### src/rtl/fp_pkg.sv
// Shared binary32 field widths, constants, op encoding and unpacked-operand type
// used by the add/sub/multiply unit.
package fp_pkg;

  localparam int unsigned EXP_W  = 8;
  localparam int unsigned FRAC_W = 23;
  localparam int unsigned BIAS   = 127;

  localparam logic [31:0] QNAN    = 32'h7FC00000;
  localparam logic [31:0] POS_INF = 32'h7F800000;

  typedef enum logic [1:0] {
    OP_ADD = 2'b00,
    OP_SUB = 2'b01,
    OP_MUL = 2'b10,
    OP_RSV = 2'b11
  } op_e;

  typedef struct packed {
    logic              sign;
    logic [EXP_W-1:0]  exp;
    logic [FRAC_W:0]   sig;
    logic              is_zero;
    logic              is_inf;
    logic              is_nan;
  } fp_unpacked_t;

  function automatic logic [4:0] lzc24(input logic [23:0] v);
    logic [4:0] n;
    n = 5'd24;
    for (int unsigned i = 0; i < 24; i++) begin
      if (v[i]) n = 5'(23 - i);
    end
    return n;
  endfunction

  // Saturates to signed infinity on overflow and signed zero on underflow.
  function automatic logic [31:0] pack_fp(input logic sign,
                                          input logic signed [9:0] exp,
                                          input logic [FRAC_W-1:0] frac);
    logic [31:0] r;
    if (exp >= 10'sd255)   r = {sign, POS_INF[30:0]};
    else if (exp <= 10'sd0) r = {sign, 31'd0};
    else                    r = {sign, exp[7:0], frac};
    return r;
  endfunction

endpackage

### src/rtl/fp_extract.sv
// Combinational binary32 unpacker with subnormal flush-to-zero.
module fp_extract
  import fp_pkg::*;
(
  input  logic [31:0]  value,
  output fp_unpacked_t fields
);

  logic [EXP_W-1:0]  exp_f;
  logic [FRAC_W-1:0] frac_f;

  assign exp_f  = value[30:23];
  assign frac_f = value[22:0];

  always_comb begin
    fields.sign    = value[31];
    fields.exp     = exp_f;
    fields.sig     = (exp_f != '0) ? {1'b1, frac_f} : '0;
    fields.is_zero = (exp_f == '0);
    fields.is_inf  = (exp_f == '1) && (frac_f == '0);
    fields.is_nan  = (exp_f == '1) && (frac_f != '0);
  end

endmodule

### src/rtl/fp_add_mul_unit.sv
// Binary32 add/subtract/multiply with truncating rounding and a single
// registered output stage.
module fp_add_mul_unit
  import fp_pkg::*;
(
  input  logic        clk,
  input  logic        reset,
  input  logic        in_valid,
  input  logic [1:0]  op,
  input  logic [31:0] A,
  input  logic [31:0] B,
  output logic [31:0] result,
  output logic        out_valid
);

  fp_unpacked_t ua, ub;
  op_e          op_sel;
  logic         sb_eff;
  logic         a_big;

  fp_extract u_ext_a (.value(A), .fields(ua));
  fp_extract u_ext_b (.value(B), .fields(ub));

  assign op_sel = op_e'(op);
  assign sb_eff = ub.sign ^ (op_sel == OP_SUB);
  assign a_big  = {ua.exp, ua.sig} >= {ub.exp, ub.sig};

  logic              lg_sign, sm_sign;
  logic [EXP_W-1:0]  lg_exp, sm_exp, shift;
  logic [FRAC_W:0]   lg_sig, sm_sig, sm_shifted, dif, norm_dif;
  logic [24:0]       sum;
  logic [4:0]        lz;
  logic signed [9:0] exp_add;
  logic [FRAC_W-1:0] frac_add;
  logic [31:0]       add_core, add_res;

  always_comb begin
    lg_sign    = a_big ? ua.sign : sb_eff;
    sm_sign    = a_big ? sb_eff  : ua.sign;
    lg_exp     = a_big ? ua.exp  : ub.exp;
    sm_exp     = a_big ? ub.exp  : ua.exp;
    lg_sig     = a_big ? ua.sig  : ub.sig;
    sm_sig     = a_big ? ub.sig  : ua.sig;
    shift      = lg_exp - sm_exp;
    sm_shifted = sm_sig >> shift;
    sum        = {1'b0, lg_sig} + {1'b0, sm_shifted};
    dif        = lg_sig - sm_shifted;
    lz         = lzc24(dif);
    norm_dif   = dif << lz;
    exp_add    = $signed({2'b00, lg_exp});
    frac_add   = '0;
    if (lg_sign == sm_sign) begin
      if (sum[24]) begin
        frac_add = sum[23:1];
        exp_add  = $signed({2'b00, lg_exp}) + 10'sd1;
      end else begin
        frac_add = sum[22:0];
      end
    end else begin
      frac_add = norm_dif[22:0];
      exp_add  = $signed({2'b00, lg_exp}) - $signed({5'b00000, lz});
    end
    add_core = pack_fp(lg_sign, exp_add, frac_add);
    if ((lg_sign != sm_sign) && (dif == '0)) add_core = '0;
  end

  always_comb begin
    add_res = add_core;
    if (ua.is_nan || ub.is_nan)                          add_res = QNAN;
    else if (ua.is_inf && ub.is_inf && ua.sign != sb_eff) add_res = QNAN;
    else if (ua.is_inf)                                  add_res = {ua.sign, POS_INF[30:0]};
    else if (ub.is_inf)                                  add_res = {sb_eff, POS_INF[30:0]};
    else if (ua.is_zero && ub.is_zero)                   add_res = (ua.sign == sb_eff) ? {ua.sign, 31'd0} : '0;
    else if (ua.is_zero)                                 add_res = {sb_eff, ub.exp, ub.sig[22:0]};
    else if (ub.is_zero)                                 add_res = {ua.sign, ua.exp, ua.sig[22:0]};
  end

  logic              sx;
  logic [47:0]       prod;
  logic signed [9:0] exp_mul;
  logic [FRAC_W-1:0] frac_mul;
  logic [31:0]       mul_res;

  always_comb begin
    sx       = ua.sign ^ ub.sign;
    prod     = ua.sig * ub.sig;
    exp_mul  = $signed({2'b00, ua.exp}) + $signed({2'b00, ub.exp}) - 10'sd127;
    frac_mul = prod[45:23];
    if (prod[47]) begin
      frac_mul = prod[46:24];
      exp_mul  = exp_mul + 10'sd1;
    end
    mul_res = pack_fp(sx, exp_mul, frac_mul);
    if (ua.is_nan || ub.is_nan)                                         mul_res = QNAN;
    else if ((ua.is_inf && ub.is_zero) || (ub.is_inf && ua.is_zero))   mul_res = QNAN;
    else if (ua.is_inf || ub.is_inf)                                    mul_res = {sx, POS_INF[30:0]};
    else if (ua.is_zero || ub.is_zero)                                  mul_res = {sx, 31'd0};
  end

  logic unused_bits;
  assign unused_bits = ^{prod[22:0], norm_dif[23]};

  logic [31:0] next_result;

  always_comb begin
    next_result = '0;
    case (op_sel)
      OP_ADD, OP_SUB: next_result = add_res;
      OP_MUL:         next_result = mul_res;
      default:        next_result = '0;
    endcase
  end

  always_ff @(posedge clk or negedge reset) begin
    if (!reset) begin
      result    <= '0;
      out_valid <= 1'b0;
    end else begin
      out_valid <= in_valid;
      if (in_valid) result <= next_result;
    end
  end

endmodule

### config.mk
export PLATFORM = asap7
export DESIGN_NAME = fp_add_mul_unit
export DESIGN_NICKNAME = d
export VERILOG_FILES = /design/src/rtl/fp_pkg.sv /design/src/rtl/fp_extract.sv /design/src/rtl/fp_add_mul_unit.sv
export SDC_FILE = /design/constraint.sdc
export NUM_CORES = 2
export LEC_CHECK = 0
export ABC_CLOCK_PERIOD_IN_PS = 1760
export BUFFER_PORTS_ARGS = -buffer_cell BUFx2_ASAP7_75t_R
export CORE_UTILIZATION = 65
export CORNER = BC
export CTS_CLUSTER_DIAMETER = 30
export CTS_CLUSTER_SIZE = 28
export DETAILED_ROUTE_END_ITERATION = 16
export MAX_ROUTING_LAYER = M5
export PLACE_DENSITY = 0.81
export SETUP_SLACK_MARGIN = 40.0
export SYNTH_ARGS = -nofsm -noshare
export SYNTH_HDL_FRONTEND = slang
export SYNTH_SLANG_ARGS = --single-unit
export TNS_END_PERCENT = 10
### constraint.sdc
# times in ps, capacitances in fF
create_clock -name clk -period 1760 [get_ports clk]
set_clock_uncertainty 10 [all_clocks]
set_input_delay 176 -clock clk [delete_from_list [all_inputs] [get_ports clk]]
set_output_delay 176 -clock clk [all_outputs]
set_load 2 [all_outputs]
==> out/qor.yml <==
place:
  io_buffer_count: 101
  place_congestion: 0.783
  dp_hpwl_um: 11000
logic_synthesis:
  syn_avg_cell_area_um2: 0.105
  ys_ff_latch: 33
  yosysWarnings: 1
  synth.most_common_cell: "INVx1"
  synth_area_leader_cell: "FAx1"
  syn_inst: 4720
  synth.area.top_cells: "FAx1, AND3x1, INVx1"
  async_flop_share_pct: 100
  synth_top_cell_area_share_pct: 19.1
  synth_common_cells: "INVx1, AND3x1, FAx1, BUFx2, AND2x2"
  synth_ff_type: "DFFASRHQNx1"
  syn-cell-area_um2: 496
  ys_types: 51
  yosysSeqAreaShare_pct: 2.52
timing:
  worst_slew_pin_slew_ps: 252
  tns_ps: 0
  slew_violations: 0
  hold_viol: 0
  setup_violations: 0
  slew_headroom_pct: 21.4
  fin_crit_sh_pct: 85.8
  rsz0062_at_grt: "false"
  fmax_ghz: 0.662
  period_needed_ps: 1510
clock_network:
  cts_setup_buffers: 0
  cts-buffers-inserted: 5
  cts.sinks: 33
  root_buffer: "BUFx8"
  htree_num_levels: 2
  clockBufferDepth: 2
  cts_tree: "done"
  clock_latency_ps: 35
  cts_hold_buffers: 0
  cts_resized: 0
  cts.clk_slew.worst_paths_ps: 10
die:
  initial_core_util_pct: 65.3
  ios: 102
  die_w_um: 29.6
  coreArea_um2: 760
  die_h_um: 29.6
  dieArea_um2: 878
  std_cell_rows: 102
route:
  dr_wl_m4_um: 3130
  wl_per_cell_um: 3.00
  route.detailed.drc: 0
  drtAntennaViolNets: 0
  dr.pass1.iters: 5
  wl_m2_um: 3820
  vias: 43400
  routed_wl_um: 14300
  viasPerCell: 9.09
  drt_iter0_markers: 1524
  wl_m3_um: 6930
grt:
  overflow: 0
  grt_max_degree: 111
  grt_usage_pct: 25.2
  grt_pass1_wl_um: 21400
  first_global_vias: 36900
worst_setup_path:
  endpoint_kind: "flip-flop"
  max_stage_delay_ps: 80
  r2r_slack_ps: 1635
  start_kind: "input pin"
  cp.required_ps: 1772
  path_max_fanout: 102
  r2r_start: "result[22]$_DFFE_PN0P_"
  cp.arrival_ps: 1522
  path_class: "in2reg"
  regToRegEndpoint: "result[22]$_DFFE_PN0P_"
  slowest_stage: "OR2x4"
  ff2ff_path_depth: 3
min_path:
  hold_start: "result[27]$_DFFE_PN0P_"
  min_path_type: "reg2reg"
  min_to: "result[27]$_DFFE_PN0P_"
  hold-path-cell-count: 1
layout:
  multi_input_area_um2: 416
  fill_cells: 4218
  area_delta_synth_final_pct: -1.68
  regArea_um2: 12.5
  layout-drive-gt1-share_pct: 27.8
  design.final.nets: 5053
  antennaDiodeCount: 0
run:
  drv_cap: 0
status:
  outcome: "finished clean"
==> worst max path at each step <==
| stage | endpoint | startpoint | slack, ps | depth (start not counted) |
|---|---|---|---|---|
| CTS | result[0]$_DFFE_PN0P_ | A[23] | 296 | 40 |
| floorplan | result[18]$_DFFE_PN0P_ | A[27] | 464 | 48 |
| finish | result[0]$_DFFE_PN0P_ | A[26] | 250 | 40 |
| global placement | result[0]$_DFFE_PN0P_ | A[23] | 278 | 40 |
| global route | result[0]$_DFFE_PN0P_ | A[26] | 220 | 40 |
| detailed placement | result[0]$_DFFE_PN0P_ | A[23] | 262 | 40 |
==> cell usage in the layout (no fill, tap or decap), drive strengths merged, types with 101 or more instances in the layout <==
cell	instances
OA211	101
BUF	117
AND2	291
INV	926
NOR2	137
OA21	156
OR3	129
OR2	112
FA	465
AO21	250
AND3	563
NAND2	205
XNOR2	209
==> metal layers <==
metal	vias up	GRT usage, %	part of all wire [%]
M7	-	-	0
M6	0	-	0
M5	0	2.55	3.2
M4	585	6.48	22
M3	5539	40.0	48
M2	23100	45.1	27
M1	14200	-	-
==> layout make-up <==
type                       count  share of cell area (%)
multi-input combinational   3410                    85.4
inverter                     926                    8.31
sequential                    33                    2.56
timing repair buffer         110                    1.68
tap                          256                    1.53
tie                           33                   0.296
clock buffer                   7                   0.230
==> worst max-delay path: cells and delay by family <==
family,cells,cell delay [ps]
fa+ha+maj,3,155
xor+xnor,3,91
compound gates,20,483
buf+inv,4,136
simple gates,10,396
==> registers in the layout (all words and copies together) (netlist names) <==
signal,flops
out_valid,1
result,32
==> cells by family after synthesis <==
kind of cell	count (synthesis)	synth area share [%]
xor gates and xnor gates	291	9.41
other	1	0.00882
adders and majority gates	530	20.9
buffers and inverters	1276	13.5
DFF	33	2.52
AOI/OAI and AO/OA	977	24.0
and+or+nand+nor	1612	29.6
==> stage by stage <==
step           instance area (um2)  setup slack (ps)  hold WS, ps  util (%)  instances
6_report                       488               250         29.1      64.2       4775
2_1_floorplan                  498               464         27.2         -       4752
3_3_place_gp                   487               278         28.6      64.0       4768
3_5_place_dp                   487               262         29.0      64.0       4768
5_1_grt                        488               220         29.8      64.2       4775
4_1_cts                        488               296         29.2      64.2       4775
Power is not shown: default switching activity piles up to over one toggle a cycle in this logic, so the estimate is an artifact.
